### config.mk
export PLATFORM = ihp-sg13g2
export DESIGN_NAME = divider_iterative
export DESIGN_NICKNAME = d
export VERILOG_FILES = /design/src/rtl/divider_iterative_pkg.sv /design/src/rtl/divider_iterative_div_step.sv /design/src/rtl/divider_iterative.sv
export SDC_FILE = /design/constraint.sdc
export NUM_CORES = 1
export LEC_CHECK = 0
export BUFFER_PORTS_ARGS = -buffer_cell sg13g2_buf_2
export CAP_MARGIN = 40
export CORE_MARGIN = 20
export CORE_UTILIZATION = 50
export DETAILED_ROUTE_END_ITERATION = 10
export PLACE_DENSITY = 0.82
export SKIP_CTS_REPAIR_TIMING = 1
export SLEW_MARGIN = 20
export SYNTH_ARGS = -nofsm -noshare
export SYNTH_HDL_FRONTEND = slang
export SYNTH_HIERARCHICAL = 1
export SYNTH_SLANG_ARGS = --single-unit
export TNS_END_PERCENT = 10
### constraint.sdc
create_clock -name clk -period 2.45 [get_ports clk]
set_input_delay 0 -clock clk [delete_from_list [all_inputs] [get_ports clk]]
set_output_delay 0 -clock clk [all_outputs]
set_load 0.01 [all_outputs]
### src/rtl/divider_iterative_pkg.sv
// Shared functional-unit definitions: the FSM state type used by the iterative units,
// plus a helper that sizes the iteration counter.
package divider_iterative_pkg;

  typedef enum logic [1:0] {
    IDLE = 2'd0,
    RUN  = 2'd1,
    DONE = 2'd2
  } fu_state_t;

  // The counter has to be able to hold the value iters itself.
  function automatic int unsigned cnt_width(input int unsigned iters);
    return $clog2(iters + 1);
  endfunction

endpackage

### src/rtl/divider_iterative_div_step.sv
// One restoring-division step: shift {prem,dividend} left by one bit, trial-subtract the
// divisor, and pick the new partial remainder and quotient bit.
module divider_iterative_div_step #(
  parameter int unsigned WIDTH = 32
) (
  input  logic [WIDTH:0]     prem,
  input  logic [2*WIDTH-1:0] dividend,
  input  logic [WIDTH-1:0]   d,
  output logic [WIDTH:0]     prem_next,
  output logic [2*WIDTH-1:0] dividend_next
);

  logic [WIDTH+1:0] shifted;
  logic [WIDTH:0]   diff;
  logic             ge;

  always_comb begin
    shifted = {prem, dividend[2*WIDTH-1]};
    ge      = shifted >= {2'b00, d};
    // When ge holds, the difference always fits in WIDTH+1 bits.
    diff    = shifted[WIDTH:0] - {1'b0, d};
    if (ge) begin
      prem_next = diff;
    end else begin
      prem_next = shifted[WIDTH:0];
    end
    dividend_next = {dividend[2*WIDTH-2:0], ge};
  end

endmodule

### src/rtl/divider_iterative.sv
// Iterative restoring divider: 2*WIDTH-bit dividend by a WIDTH-bit divisor, one quotient bit
// per cycle. Define DIV_ZERO_DETECT_EN to add the dbz port and the divide-by-zero fast path.
module divider_iterative
  import divider_iterative_pkg::*;
#(
  parameter int unsigned WIDTH = 32
) (
  input  logic               clk,
  input  logic               rst_n,
  input  logic               valid_in,
  input  logic [2*WIDTH-1:0] n,
  input  logic [WIDTH-1:0]   d,
  output logic               busy,
  output logic               valid_out,
  output logic [2*WIDTH-1:0] q,
  output logic [WIDTH-1:0]   rem
`ifdef DIV_ZERO_DETECT_EN
  ,
  output logic               dbz
`endif
);

  localparam int unsigned ITERS = 2 * WIDTH;
  localparam int unsigned CNT_W = cnt_width(ITERS);

  fu_state_t          state_q, state_d;
  logic [CNT_W-1:0]   cnt_q, cnt_d;
  logic [WIDTH:0]     prem_q, prem_d;
  logic [2*WIDTH-1:0] dvd_q, dvd_d;
  logic [WIDTH-1:0]   dsr_q, dsr_d;
  logic [2*WIDTH-1:0] q_q, q_d;
  logic [WIDTH-1:0]   rem_q, rem_d;
  logic               dbz_q, dbz_d;

  logic [WIDTH:0]     step_prem;
  logic [2*WIDTH-1:0] step_dvd;

  divider_iterative_div_step #(
    .WIDTH(WIDTH)
  ) u_div_step (
    .prem          (prem_q),
    .dividend      (dvd_q),
    .d             (dsr_q),
    .prem_next     (step_prem),
    .dividend_next (step_dvd)
  );

  always_comb begin
    state_d = state_q;
    cnt_d   = cnt_q;
    prem_d  = prem_q;
    dvd_d   = dvd_q;
    dsr_d   = dsr_q;
    q_d     = q_q;
    rem_d   = rem_q;
    dbz_d   = dbz_q;
    unique case (state_q)
      IDLE: begin
        if (valid_in) begin
          dvd_d   = n;
          dsr_d   = d;
          prem_d  = '0;
          cnt_d   = '0;
          state_d = RUN;
`ifdef DIV_ZERO_DETECT_EN
          if (d == '0) begin
            state_d = DONE;
            q_d     = '1;
            rem_d   = n[WIDTH-1:0];
            dbz_d   = 1'b1;
          end
`endif
        end
      end
      RUN: begin
        prem_d = step_prem;
        dvd_d  = step_dvd;
        cnt_d  = cnt_q + 1'b1;
        if (cnt_q == CNT_W'(ITERS - 1)) begin
          state_d = DONE;
          q_d     = step_dvd;
          rem_d   = step_prem[WIDTH-1:0];
          dbz_d   = 1'b0;
        end
      end
      DONE: state_d = IDLE;
      default: state_d = IDLE;
    endcase
  end

  always_ff @(posedge clk or negedge rst_n) begin
    if (!rst_n) begin
      state_q <= IDLE;
      cnt_q   <= '0;
      prem_q  <= '0;
      dvd_q   <= '0;
      dsr_q   <= '0;
      q_q     <= '0;
      rem_q   <= '0;
      dbz_q   <= 1'b0;
    end else begin
      state_q <= state_d;
      cnt_q   <= cnt_d;
      prem_q  <= prem_d;
      dvd_q   <= dvd_d;
      dsr_q   <= dsr_d;
      q_q     <= q_d;
      rem_q   <= rem_d;
      dbz_q   <= dbz_d;
    end
  end

  assign busy      = (state_q != IDLE);
  assign valid_out = (state_q == DONE);
  assign q         = q_q;
  assign rem       = rem_q;
`ifdef DIV_ZERO_DETECT_EN
  assign dbz       = dbz_q;
`else
  // Without the fast path dbz_q is never set; it stays as plain state for a uniform datapath.
  logic unused_dbz;
  assign unused_dbz = dbz_q;
`endif

endmodule
-- Yosys cells after proc, flatten, opt, wreduce, memory -nomap -nowiden
Index checks and enable logic that the tools add are counted.
- register bits: 234
- output and inout bits: 98
- logic and storage cells: 32
- add/sub/neg operators: 2
- magnitude comparators: 1
- equality and inequality tests: 5
- muxes and demuxes: 10
- reductions and logical operators: 7
- operator list (operator ; count):
    case mux 64 bit (2 select lines) ; 1
    two-way mux 33 bit ; 2
    case mux 33 bit (2 select lines) ; 1
    two-way mux 64 bit ; 1
    greater-or-equal comparator 34 x 32 -> 1 bit ; 1
    subtractor 33 x 32 -> 33 bit ; 1
    case mux 7 bit (2 select lines) ; 1
    AND reduction 2 bit ; 4
    adder 7 x 1 -> 7 bit (second input constant) ; 1
    equality test 7 x 6 -> 1 bit (second input constant) ; 1
    two-way mux 7 bit ; 1
    two-way mux 2 bit ; 2
    inequality test 2 bit (second input constant) ; 2
    case mux 2 bit (2 select lines) ; 1
    nonzero test 2 bit ; 2
    equality test 2 x 1 -> 1 bit (second input constant) ; 1
    equality test 2 bit (second input constant) ; 1
    logical NOT 2 bit ; 1

-- Logic depth before layout (Yosys ltp)
Gate-level depths: netlist of run 1.
- word-level depth: 3
- depth in mapped cells: 16
- mapped depth without buffers: 14

-- Hierarchy
Netlist of run 1, hierarchy kept.
- modules (own cells, without submodules) (module ; times used ; cells an instance ; area an instance (µm²) ; sequential area each (µm²)):
    divider_iterative ; 1 ; 798 ; 18232.3 ; 11463.4
    divider_iterative_div_step ; 1 ; 441 ; 4323.5 ; 0.0

-- Worst setup path before layout of run 1
No wires, ideal clock.
- path kind: register -> register
- from: reg dsr_q[0]
- to: reg prem_q[11]
- library setup time: 0.117 ns
- data arrival time: 2.074 ns
- path slack: 0.259 ns
- stages on the path, launching flop included: 16
- buffers on the path: 2
- period minus slack after synthesis: 2.191 ns
- cells stage by stage: dfrbpq_1 -> nor2b_2 -> a221oi_1 -> a21o_1 -> a221oi_1 -> a21oi_1 -> o21ai_1 -> a21oi_2 -> a221oi_1 -> o21ai_1 -> buf_4 -> buf_16 -> nand2_2 -> xnor2_1 -> and2_1 -> a21o_1
- longest elaborated chain between the ends: 3
- elaborated cells between the ends (all ways): 4
- those cells by class: add/sub: 1; order compare: 1; mux: 2
- ends and longest elaborated chain (what ; RTL line ; text):
    start: declaration ; divider_iterative.sv:30 ; logic [WIDTH-1:0] dsr_q, dsr_d;
    start signal: assignment ; divider_iterative.sv:106 ; dsr_q <= dsr_d;
    subtractor 33 x 32 -> 33 bit or greater-or-equal comparator 34 x 32 -> 1 bit (tied branches) ; divider_iterative_div_step.sv:21, divider_iterative_div_step.sv:19 ;
    two-way mux 33 bit * ; divider_iterative_div_step.sv:22 ; if (ge) begin
    via step_prem[11] ; divider_iterative.sv:35 ; logic [WIDTH:0] step_prem;
    case mux 33 bit (2 select lines) * ; divider_iterative.sv:57 ; unique case (state_q)
    end signal: assignment ; divider_iterative.sv:104 ; prem_q <= prem_d;
    end: declaration ; divider_iterative.sv:28 ; logic [WIDTH:0] prem_q, prem_d;
Mark *: on every way through the listed nets, which the timed path passes. The rest lies on a longest branch.
A chain may end at the register's enable or synchronous reset.

-- Worst setup path in the final report of run 1
- from: reg prem_q[9]
- to: reg prem_q[0]
- longest elaborated chain between the ends: 3
- ends and longest elaborated chain (what ; RTL line ; text):
    greater-or-equal comparator 34 x 32 -> 1 bit ; divider_iterative_div_step.sv:19 ; ge = shifted >= {2'b00, d};
    via step_dvd[0] ; divider_iterative.sv:36 ; logic [2*WIDTH-1:0] step_dvd;
    two-way mux 33 bit ; divider_iterative_div_step.sv:22 ;
    via step_prem[0] ; divider_iterative.sv:35 ;
    case mux 33 bit (2 select lines) ; divider_iterative.sv:57 ;
The timed path passes the listed nets, and every way through them passes these cells.

==> results by stage, run 1 <==
Run status:
- The run finished with clean final reports.

CTS:
- The number of clock sinks is 234.
- Clock-pin slew was measured on the worst setup and hold paths at roughly 0.03 ns.
- The clock latency on the worst-skew pair is 0.29 ns.
- The deepest clock path buffer count is 3.
- TritonCTS built the clock tree.
- The number of levels in the clock H-tree is 3.
- The tree is rooted in a sg13g2_buf_8.
- The number of clock buffers added by TritonCTS is 39.

Worst setup path:
- The arrival time of data at the critical path endpoint is 2.51 ns.
- The critical path goes through nor2b_2, a21oi_1, nor2_1, a221oi_1, o21ai_1, a221oi_1, buf_2, a21oi_2, a221oi_1, o21ai_1, buf_4, buf_1, nand2_1, xnor2_1, and2_1, a21o_1.
- In this design, the stage delay of the slowest critical-path cell is around 0.23 ns.
- The worst setup path is captured at a flip-flop.
- The start point of the critical path is prem_q[9].
- The data required time at the worst endpoint is around 2.6 ns.
- The termination of the worst setup path is prem_q[0].
- The number of buffers and inverters on the critical path is 3.
- The worst-path cell with the longest stage delay is sg13g2_dfrbpq_1.
- The class of the most critical setup path is reg -> reg.
- The critical path runs through a total of 16 cells.
- The worst flop-to-flop path startpoint is prem_q[9].
- The worst register-to-register path ends at prem_q[0].
- Along the worst path, the maximum fanout reaches 7.
- The most repeated library cell on the critical path is sg13g2_a221oi_1.
- The path depth of the worst reg2reg path is 16.
- The setup slack on the worst flop-to-flop path is 0.11 ns.
- The critical path's top delay family is compound AO/OA/AOI/OAI gates.
- STA classifies the critical path startpoint as a flip-flop.

Placed design:
- The number of I/O port buffers is 196.
- The detailed placer's ending HPWL is 34,560 um.
- The final RePlAce weighted congestion is 0.5627.
- The worst slack at placement is 0.05923 ns.
- The number of placed instances with taps included is between 1k and 1.5k.

STA:
- Setup violations remaining at the end of the flow were counted as 0.
- The number of max-slew violations in the final report is 0.
- The worst path setup slack after routing is ~0.11 ns.
- In this run the tightest slew margin relative to its limit is 79.93%.
- The ratio of final minimum period to clock period is 95.36%.
- Static timing analysis puts the maximum clock frequency at between 400 and 500 MHz.
- For the final database, setup skew stands at 0.008827 ns.
- The max-fanout violation count is 0.
- The total negative setup slack is 0 ns.
- At the pin with the least slew margin, the transition time is 0.5032 ns.
- The final number of hold-violating endpoints is 0.
- Counting I/O delays and the setup requirement, the final critical path takes roughly 2.3 ns.

Final layout:
- For this run, the share of the core covered by cells in the final layout is between 60% and 70%.
- The number of filler cells placed in the layout is 2,102.
- For this run, the number of standard cells in the final layout without fillers is between 1.5k and 2k.
- The post-route netlist has a little under a fifth of its cells at a drive strength greater than 1.
- Relative to the synthesized area, the layout overhead comes to 19.90%.
- The number of antenna diodes in the final layout is 0.
- The net total in the final layout is 1,661.

Power and ir drop:
- Dividing total power by cell area gives a power density of 662.2 nW/um^2.
- IR analysis of the VDD net gives a maximum drop of 8.388 mV.
- The analysis attributes to cell leakage a power of roughly 1300 nW.

Global route:
- The number of global-route vias before repair is around 10k.
- The initial antenna violation count is 0.
- Across every metal layer, demand over resource in global routing totals under 10%.
- The sum of overflow across all layers after global routing is 0.
- The first-pass GRT wire length is 69,760 um.
- The maximum number of pins on one net before global-route repair is 9.

Job:
- Across the run, the number of max-cap violations was 0.

Floorplanning:
- After floorplanning, the core was sized to cover ~44,000 um^2.
- The initial utilization of the core area, before any placement, comes to 51.14%.
- The boundary pin count is 197.
- The die boundary width is ~250 um.
- The die span in y is 252.4 um.
- The number of core rows is 55.
- The area enclosed by the die boundary is about 64,000 um^2.
- The well-tap cell count is 0.

Worst hold path:
- The class of the tightest hold or removal check is in -> reg.
- The worst hold path stage count is 4.

Logic synthesis:
- The count of yosys warnings during synthesis is 4.
- The post-synthesis average cell area is 18.21 um^2.
- The total of flip-flops plus latches after synthesis is 234.
- The gate count of the mapped netlist is ~1.2k.
- The netlist uses 37 different library cells.
- The mapped netlist covers ~23,000 um^2.
- The register area share after synthesis is roughly 51%.
- The number of nets in the synthesized netlist is roughly 1.3k.

Drt:
- The first-pass iteration count of the detailed router is 5.
- Using the TritonRoute via totals, the vias-per-cell ratio works out to around 6.5.
- The initial detailed-routing violation count is 623.
- The average wire length per cell after detail routing is about 30 um.
- After detailed routing, the number of remaining DRC violations is 0.
- The final layout contains routed wiring with a total length of 47,480 um.
- Detailed routing inserted a total of approximately 10k vias.
- The post-route antenna net violation count is 0.
[worst min-delay path by stage]
stage | from | endpoint | slack [ns]
floorplan | rst_n | cnt_q[0] | 0.1
global placement | d[24] | dsr_q[24] | 0.19
detailed placement | d[8] | dsr_q[8] | 0.19
CTS | d[27] | dsr_q[27] | -0.12
global route | n[2] | dvd_q[2] | 0.001
finish | n[6] | dvd_q[6] | 0.01
[layout by cell type, fill, tap and decap left out, types with 3 or more instances in the layout]
| cell type | count |
|---|---|
| sg13g2_nand2b_1 | 20 |
| sg13g2_nor2b_2 | 4 |
| sg13g2_nand2_2 | 19 |
| sg13g2_buf_8 | 11 |
| sg13g2_nand3b_1 | 6 |
| sg13g2_nand3_1 | 16 |
| sg13g2_xnor2_1 | 57 |
| sg13g2_mux2_2 | 10 |
| sg13g2_buf_2 | 206 |
| sg13g2_nor4_1 | 3 |
| sg13g2_and2_1 | 44 |
| sg13g2_inv_1 | 33 |
| sg13g2_xor2_1 | 8 |
| sg13g2_nor3_1 | 7 |
| sg13g2_a221oi_1 | 11 |
| sg13g2_nor2_1 | 35 |
| sg13g2_buf_1 | 143 |
| sg13g2_a22oi_1 | 68 |
| sg13g2_a21oi_1 | 32 |
| sg13g2_dlygate4sd3_1 | 75 |
| sg13g2_nor2b_1 | 89 |
| sg13g2_or3_1 | 4 |
| sg13g2_mux2_1 | 126 |
| sg13g2_o21ai_1 | 174 |
| sg13g2_nand2_1 | 32 |
| sg13g2_or2_1 | 4 |
| sg13g2_dfrbpq_1 | 232 |
| sg13g2_a21o_1 | 44 |
| sg13g2_buf_16 | 33 |
[where the power goes]
group	switching [mW]	internal, mW	total (mW)
Clock	1.17	2.22	3.39
Combinational	2.88	3.17	6.05
Sequential	0.960	7.50	8.46
[synth_stat cells (all sizes together)]
cell type,instances,share of area [%]
inv,34,0.84
nor2,35,1.1
nand2,51,1.9
nor2b,93,3.8
nor3,8,0.35
xor2,8,0.51
xnor2,57,3.7
or2,4,0.16
dfrbpq,234,51
a21o,44,2.5
o21ai,174,7.0
or4,2,0.13
buf,146,6.4
a21oi,33,1.4
and2,44,1.8
or3,4,0.23
mux2,136,11
nand3,16,0.64
a22oi,68,3.3
nor4,5,0.29
nand3b,6,0.34
a221oi,11,0.71
nand2b,22,0.93
and3,2,0.11
nand4,2,0.097
[cell families (layout without fill, tap and decap cells)]
kind of cell,count (synthesis),after routing,synth area share [%]
AO/OA/AOI/OAI,330,330,14.81
buffers and inverters,180,504,7.288
XOR/XNOR,65,65,4.183
AND/OR/NAND/NOR,294,294,11.88
multiplexers,136,136,11.02
flip-flops,234,234,50.82
[per-layer routing]
| layer | vias to the layer above | wire, um | GRT usage (%) |
|---|---|---|---|
| Metal4 | 4 | 1710 | 0.07455 |
| Metal1 | 5096 | - | - |
| Metal2 | 4760 | 25040 | 22.21 |
| Metal5 | - | 43 | 0 |
| Metal3 | 282 | 20690 | 14.86 |
[cell type report]
type | instances | area [um^2] | area share [%]
multi-input cells | 825 | 9473 | 35.02
inverters | 34 | 190.5 | 0.7044
repair buffers | 428 | 4208 | 15.56
clock buffers | 42 | 1709 | 6.319
flip-flops and latches | 234 | 11470 | 42.40
[sequential cells by signal, indices dropped and copies added, names as in the netlist]
name and flops:
rem 32, dsr_q 32, q 64, dvd_q 64
prem_q 33, state_q 2, cnt_q 7
[tightest hold or removal path, delay by kind of cell]
kind            cells  cell delay, ns
compound gates      2            0.13
buf+inv             1            0.06
simple gates        1            0.08
[stage by stage]
step / area [um^2] / hold WS, ns / power, mW
final: 27050 / 0.01177 / 17.91
after detailed placement: 24040 / 0.1940 / 14.30
after CTS: 25750 / -0.1210 / 17.73
after global placement: 24040 / 0.1935 / 14.08
after global routing: 27050 / 0.001189 / 18.86
after floorplan: 22560 / 0.09701 / 12.90
Power figures use the tool's default switching activity.
==> inputs of run 2 (changes only) <==
SETUP_SLACK_MARGIN = 0.15   (was default)
==> results by stage, run 2 (synthesis results as in run 1) <==
Job:
- The number of max-cap violations came to 0 (unchanged).

Worst setup path:
- The cell count along the critical path was 16 (unchanged).
- The most repeated library cell on the critical path is sg13g2_o21ai_1.
- The type of element capturing the critical path is a flip-flop.
- The endpoint of the lowest-slack register-to-register path is prem_q[0].
- The signal on the critical path passes through xor2_1, nor4_2, nor2b_2, nand2_1, o21ai_1, o21ai_1, buf_2, a21oi_2, a221oi_1, o21ai_1, buf_4, buf_2, nand2_1, xnor2_1, and2_1, a21o_1.
- The worst flop-to-flop path startpoint is dsr_q[8].
- The critical path's top delay family is simple AND/OR/NAND/NOR gates.
- The kind of start point of the critical path is a flip-flop.
- The data required time at the worst endpoint is 2.62 ns (about the same).
- The number of buffers and inverters on the critical path came to 3 (unchanged).
- The worst-path cell with the longest stage delay is sg13g2_nor4_2.
- The highest net fanout along the worst path was 6 (-1).
- The arrival time of data at the critical path endpoint is 2.41 ns (-0.10 ns).
- The setup slack on the worst flop-to-flop path is 0.21 ns (+0.10 ns).
- The highest cell delay on the worst timing path was 0.23 ns (about the same).
- The class of the most critical setup path is reg -> reg.
- The path depth of the worst reg2reg path came to 16 (unchanged).

Drt:
- The aggregate routed wire length is 47,860 um (+0.80%).
- The average wire length per cell after detail routing is 30.08 um (-0.97%).
- The Metal2 layer wirelength in the final routing came to 25,400 um (+1.4%).
- The vias after detailed routing is 10.27k (+1.2%).
- The post-route antenna net violation count came to 0 (unchanged).
- The initial detailed-routing violation count came to 607 (-2.6%).
- The detailed-routed wire length on Metal3 is 20,720 um (+0.15%).
- The via density per instance is 6.453 (-0.56%).
- The wire length on Metal4 is 1699 um (-0.64%).
- The first-pass iteration count of the detailed router is 4 (-1).
- The remaining design rule violation count is 0 (unchanged).

Worst hold path:
- The critical hold path startpoint is n[6].
- For hold timing, the worst endpoint is dvd_q[6].
- The worst hold path stage count is 4 (unchanged).
- The path class of the tightest hold or removal check is in -> reg.

STA:
- Setup repair after global routing could not meet its margin everywhere.
- The final number of hold-violating endpoints is 0 (unchanged).
- The number of max-slew violations in the final report is 0 (unchanged).
- The max-fanout violation count is 0 (unchanged).
- The post-route minimum period was 2.239 ns (-0.09766 ns).
- The slew at the pin with the worst max-slew slack came to 0.5045 ns (+0.001363 ns).
- The fmax is 446.7 MHz (+4.4%).
- The ratio of final minimum period to clock period is 91.38% (-4.0 points).
- The count of final setup violators is 0 (unchanged).
- The final setup skew is 0.01083 ns (+0.002002 ns).
- The total negative setup slack is 0 ns (unchanged).
- The relative slew slack is 79.88% (about the same).

Floorplanning:
- The well-tap cell count came to 0 (unchanged).
- The area enclosed by the die boundary is 63,710 um^2 (unchanged).
- The number of core rows is 55 (unchanged).
- The core outline area is 44,110 um^2 (unchanged).
- The boundary pin count is 197 (unchanged).
- The die span in y is 252.4 um (unchanged).
- The die boundary width was 252.4 um (unchanged).
- The initial standard-cell utilization of the core is 51.14% (unchanged).

CTS:
- The clock buffer count from CTS is 39 (unchanged).
- The clock input transition at the sequential cells of the worst setup and hold paths is 0.03 ns (about the same).
- The CTS root buffer is sg13g2_buf_8.
- The TritonCTS clock tree is done.
- The deepest clock path buffer count was 3 (unchanged).
- The number of levels in the clock H-tree is 3 (unchanged).
- The clock latency on the worst-skew pair came to 0.30 ns (about the same).
- The number of clock sinks is 234 (unchanged).

Final layout:
- The final cell area excluding filler cells is 27,350 um^2 (+1.1%).
- The growth of design area from synthesis to finish is 21.23%.
- The proportion of layout cells with a drive suffix above 1 was 20.18% (+1.4 points).
- The antenna diode count is 0 (unchanged).
- The count of non-filler cells in the finished layout came to 1,591 (+1.8%).
- The net total in the final layout is 1,689 (+1.7%).
- Leaving out fill and tap cells, the most frequent cells in the layout are sg13g2_dfrbpq_1 (222), sg13g2_buf_2 (206), sg13g2_o21ai_1 (174).
- The most common cell after layout, fill and taps aside is sg13g2_dfrbpq_1.
- The number of filler cells placed in the layout is 2,067 (-1.7%).

Global route:
- The number of global-route vias before repair is 10.02k (unchanged).
- The first-pass GRT wire length is 69,760 um (unchanged).
- The sum of overflow across all layers after global routing is 0 (unchanged).
- The initial antenna violation count is 0 (unchanged).
- The maximum number of pins on one net before global-route repair is 9 (unchanged).
- The aggregate global-route resource usage is 9.096% (unchanged).

Placed design:
- The instance area at placement is 24,040 um^2 (unchanged).
- The number of placed instances with taps included is 1,442 (unchanged).
- The final RePlAce weighted congestion came to 0.5627 (unchanged).
- The number of I/O port buffers came to 196 (unchanged).
- The detailed placer's ending HPWL came to 34,560 um (unchanged).

Power and ir drop:
- The static leakage is 1276 nW (-0.87%).
- The largest voltage drop on the vdd net is 11.80 mV (+41%).
- The power density normalized to cell area is 663.7 nW/um^2 (+0.23%).

Run status:
- The run finished with clean final reports.
==> run 2: cell count changes in the layout (fill, tap and decap cells not counted), moves of 2 or more <==
cell             before  now
sg13g2_inv_2          0    2
sg13g2_nor3_2         1    3
sg13g2_nor2b_2        4    9
sg13g2_nand2_1       32   30
sg13g2_nand2_2       19   21
sg13g2_dfrbpq_2       2   12
sg13g2_inv_1         33   31
sg13g2_dfrbpq_1     232  222
sg13g2_buf_1        143  169
sg13g2_buf_4          2    4
sg13g2_nor3_1         7    5
sg13g2_nor2b_1       89   84
==> run 2: final cells by class <==
| class | instances | area, um^2 | area share, % |
|---|---|---|---|
| Sequential cell | 234 | 11490 | 42.00 |
| Multi-Input combinational cell | 825 | 9535 | 34.86 |
| Timing Repair Buffer | 456 | 4425 | 16.18 |
| Inverter | 34 | 194.1 | 0.7099 |
| Clock buffer | 42 | 1709 | 6.250 |
==> run 2: per-layer routing <==
layer	vias to the layer above	global-route usage (%)	share of wire, %
Metal2	4800	22.21	53
Metal3	316	14.86	43
Metal4	4	0.07455	3.6
Metal1	5146	-	-
Metal5	-	0	0.084
==> run 2: through the flow <==
stage	utilization (%)	power (mW)	worst slack, ns	hold WS, ns
after CTS	58.38	17.73	0.01349	-0.1210
after detailed placement	54.50	14.30	0.05923	0.1940
after floorplan	-	12.90	0.2592	0.09701
after global routing	62.00	19.08	0.07810	0.001245
after global placement	54.50	14.08	0.1280	0.1935
final	62.00	18.15	0.2113	0.01188
==> run 2: worst max path at each step <==
stage,start,slack [ns],endpoint
final,dsr_q[8],0.21,prem_q[0]
after CTS,prem_q[7],0.01,prem_q[7]
after global routing,dsr_q[8],0.08,prem_q[17]
after global placement,prem_q[5],0.13,prem_q[6]
after floorplan,dsr_q[0],0.26,prem_q[11]
after detailed placement,prem_q[7],0.06,prem_q[6]
==> run 2: worst register-to-register path, stage delays in order (launching register included) <==
cell             delay [ns]
sg13g2_dfrbpq_1        0.20
sg13g2_xor2_1          0.14
sg13g2_nor4_2          0.23
sg13g2_nor2b_2         0.20
sg13g2_nand2_1         0.08
sg13g2_o21ai_1         0.06
sg13g2_o21ai_1         0.10
sg13g2_buf_2           0.10
sg13g2_a21oi_2         0.08
sg13g2_a221oi_1        0.10
sg13g2_o21ai_1         0.15
sg13g2_buf_4           0.15
sg13g2_buf_2           0.10
sg13g2_nand2_1         0.09
sg13g2_xnor2_1         0.14
sg13g2_and2_1          0.10
sg13g2_a21o_1          0.10
==> run 2: power by group <==
| group | internal, mW | switching, mW |
|---|---|---|
| logic | 3.32 | 2.95 |
| clock network | 2.22 | 1.17 |
| registers | 7.52 | 0.963 |
==> inputs of run 3 (changes only) <==
CAP_MARGIN = default   (was 40)
PLACE_DENSITY = default   (was 0.82)
PLACE_DENSITY_LB_ADDON = 0.12   (was default)
==> results by stage, run 3 (synthesis results as in run 1) <==
Drt:
- The first-pass iteration count of the detailed router is 5 (+1).
- The initial detailed-routing violation count is 480 (-21%).
- The via density per instance was 6.214 (-3.7%).
- The wire length on Metal4 is 907 um (-47%).
- The aggregate routed wire length came to 44,510 um (-7.0%).
- The vias after detailed routing is 9,731 (-5.2%).
- The average wire length per cell after detail routing is 28.42 um (-5.5%).
- The remaining design rule violation count is 0 (unchanged).
- The post-route antenna net violation count is 0 (unchanged).
- The Metal2 layer wirelength in the final routing was 23,820 um (-6.2%).
- The detailed-routed wire length on Metal3 was 19,780 um (-4.5%).

Worst setup path:
- The setup slack on the worst flop-to-flop path came to 0.26 ns (+0.05 ns).
- The worst setup path is captured at a flip-flop.
- The worst setup path is of the reg -> reg kind.
- In this run the critical register-to-register path is captured at rem[23].
- The highest cell delay on the worst timing path is 0.19 ns (-0.04 ns).
- The path depth of the worst reg2reg path was 16 (unchanged).
- In this run the critical register-to-register path is launched from dvd_q[63].
- The signal on the critical path passes through nand2b_2, o21ai_1, a22oi_1, a221oi_1, a21oi_1, o21ai_1, buf_2, buf_1, nand3b_1, and2_1, o21ai_1, a21oi_1, mux2_1, xnor2_1, buf_1, mux2_1.
- The highest net fanout along the worst path is 4 (-2).
- The data required time at the worst endpoint is 2.62 ns (about the same).
- The largest individual stage delay along the critical path comes from the cell sg13g2_dfrbpq_2.
- The arrival time of data at the critical path endpoint is 2.36 ns (-0.05 ns).
- In this design, the largest share of critical-path delay is due to compound AO/OA/AOI/OAI gates.
- The most repeated library cell on the critical path is sg13g2_o21ai_1.
- The number of buffers and inverters on the critical path came to 3 (unchanged).
- The kind of start point of the critical path is a flip-flop.

Power and ir drop:
- The cell internal power dissipation came to 13.06 mW (about the same).
- The switching power as a share of total power is 27.19% (-0.86 points).
- The switching power is 4.876 mW (-4.2%).
- The static leakage is 1269 nW (-0.54%).
- The fraction of power consumed by the clock network came to 18.7% (about the same).
- The proportion of power drawn by flip-flops and latches is 47.4% (+0.7 points).
- The part of the total power dissipated in combinational logic is 33.9% (-0.6 points).
- The power density normalized to cell area is 661.7 nW/um^2 (-0.29%).
- The largest voltage drop on the vdd net was 10.29 mV (-13%).

STA:
- The post-route minimum period is 2.190 ns (-0.04895 ns).
- Setup repair after global routing could not meet its margin everywhere.
- The number of max-slew violations in the final report is 0 (unchanged).
- The ratio of final minimum period to clock period is 89.38% (-2.0 points).
- The fmax is 456.7 MHz (+2.2%).
- The final setup skew is 0.009049 ns (-0.001780 ns).
- The count of final setup violators came to 0 (unchanged).
- The max-fanout violation count is 0 (unchanged).
- The worst-case hold slack is -0.004951 ns (-0.01683 ns).
- The final number of hold-violating endpoints was 4 (+4).
- The slew at the pin with the worst max-slew slack came to 0.7594 ns (+0.2549 ns).
- The relative slew slack is 69.71% (-10 points).
- The total negative setup slack is 0 ns (unchanged).

CTS:
- The clock latency on the worst-skew pair is 0.29 ns (about the same).
- The deepest clock path buffer count was 3 (unchanged).
- The clock input transition at the sequential cells of the worst setup and hold paths was 0.02 ns (about the same).
- CTS placed an instance of sg13g2_buf_8 at the clock tree root.
- TritonCTS built the clock tree.
- The number of levels in the clock H-tree is 3 (unchanged).
- The number of clock sinks is 234 (unchanged).
- The clock buffer count from CTS is 39 (unchanged).

Global route:
- The number of global-route vias before repair is 9,810 (-2.0%).
- The first-pass GRT wire length is 67,100 um (-3.8%).
- The maximum number of pins on one net before global-route repair came to 9 (unchanged).
- The aggregate global-route resource usage is 8.787% (-0.31 points).
- The sum of overflow across all layers after global routing is 0 (unchanged).
- The initial antenna violation count is 0 (unchanged).

Placed design:
- The detailed placer's ending HPWL was 33,840 um (-2.1%).
- The number of placed instances with taps included came to 1,437 (-0.35%).
- The final RePlAce weighted congestion was 0.5453 (-3.1%).
- The number of I/O port buffers was 196 (unchanged).

Final layout:
- The library cells used most frequently in the layout, excluding fill and tap cells, are sg13g2_dfrbpq_1 (215), sg13g2_buf_2 (207), sg13g2_o21ai_1 (174).
- The antenna diode count was 0 (unchanged).
- The final core utilization is 61.44% (-0.56 points).
- The count of non-filler cells in the finished layout was 1,566 (-1.6%).
- The net total in the final layout is 1,664 (-1.5%).
- The most common cell after layout, fill and taps aside is sg13g2_dfrbpq_1.
- The proportion of layout cells with a drive suffix above 1 came to 20.63% (+0.45 points).
- The growth of design area from synthesis to finish is 20.13%.

Floorplanning:
- The number of core rows is 55 (unchanged).
- The initial standard-cell utilization of the core is 51.14% (unchanged).
- The boundary pin count is 197 (unchanged).
- The core outline area is 44,110 um^2 (unchanged).
- The well-tap cell count is 0 (unchanged).
- The die boundary width is 252.4 um (unchanged).
- The die span in y is 252.4 um (unchanged).
- The area enclosed by the die boundary is 63,710 um^2 (unchanged).

Worst hold path:
- The critical hold path startpoint is n[43].
- The destination of the worst hold path is dvd_q[43].
- The worst hold path stage count is 4 (unchanged).
- The path class of the tightest hold or removal check is in -> reg.

Job:
- The number of max-cap violations is 0 (unchanged).

Run status:
- The checks that failed: hold timing.
- The run finished, with violations left.
## run 3: cell types whose count changed in the layout (fill, tap and decap cells not counted), sizes merged
cell         before  now
dlygate4sd3      75   66
buf             423  407
## run 3: layout make-up
cell class / instances / area (um^2)
fill: 2202 / 17010
timing repair buffer: 431 / 4186
inverter: 34 / 192.3
multi-input combinational: 825 / 9515
sequential: 234 / 11500
clock buffer: 42 / 1709
## run 3: power groups by stage
stage               registers (mW)  clock network (mW)  logic, mW
floorplan                     8.17                   0       4.73
global route                  8.67                3.53       6.71
detailed placement            8.51                   0       5.76
CTS                           8.48                3.39       5.80
global placement              8.50                   0       5.65
finish                        8.50                3.35       6.08
## run 3: worst max-delay path by stage
stage | startpoint | endpoint | slack, ns | depth (start not counted)
floorplan | dsr_q[0] | prem_q[11] | 0.26 | 15
global placement | prem_q[7] | prem_q[12] | 0.16 | 16
detailed placement | dsr_q[9] | prem_q[12] | 0.1 | 16
CTS | dsr_q[9] | prem_q[12] | 0.06 | 16
global route | dvd_q[63] | prem_q[12] | 0.12 | 17
finish | dvd_q[63] | rem[23] | 0.26 | 16
## run 3: metrics by stage
step / power (mW) / worst slack, ns / hold WS, ns / area, um^2
CTS: 17.67 / 0.06354 / -0.1240 / 25730
finish: 17.93 / 0.2603 / -0.004951 / 27100
global placement: 14.15 / 0.1643 / 0.1926 / 24020
global route: 18.92 / 0.1242 / 0.0001077 / 27100
floorplan: 12.90 / 0.2592 / 0.09701 / 22560
detailed placement: 14.27 / 0.09709 / 0.1929 / 24020
## run 3: worst register-to-register path, delay by kind of cell, from the launching register on
kind                      cells  stage delay (ns)
and+or+nand+nor               3             0.31
buffers and inverters         3             0.30
AOI/OAI and AO/OA             7             0.89
DFF                           1             0.19
muxes                         2             0.25
xor gates and xnor gates      1             0.11
## run 3: metal layers
| layer | track usage (%) | part of all wire [%] | vias to the layer above |
|---|---|---|---|
| Metal3 | 14.27 | 44 | 132 |
| Metal5 | 0 | 0 | - |
| Metal1 | - | - | 5085 |
| Metal2 | 21.44 | 54 | 4514 |
| Metal4 | 0.2101 | 2.0 | 0 |
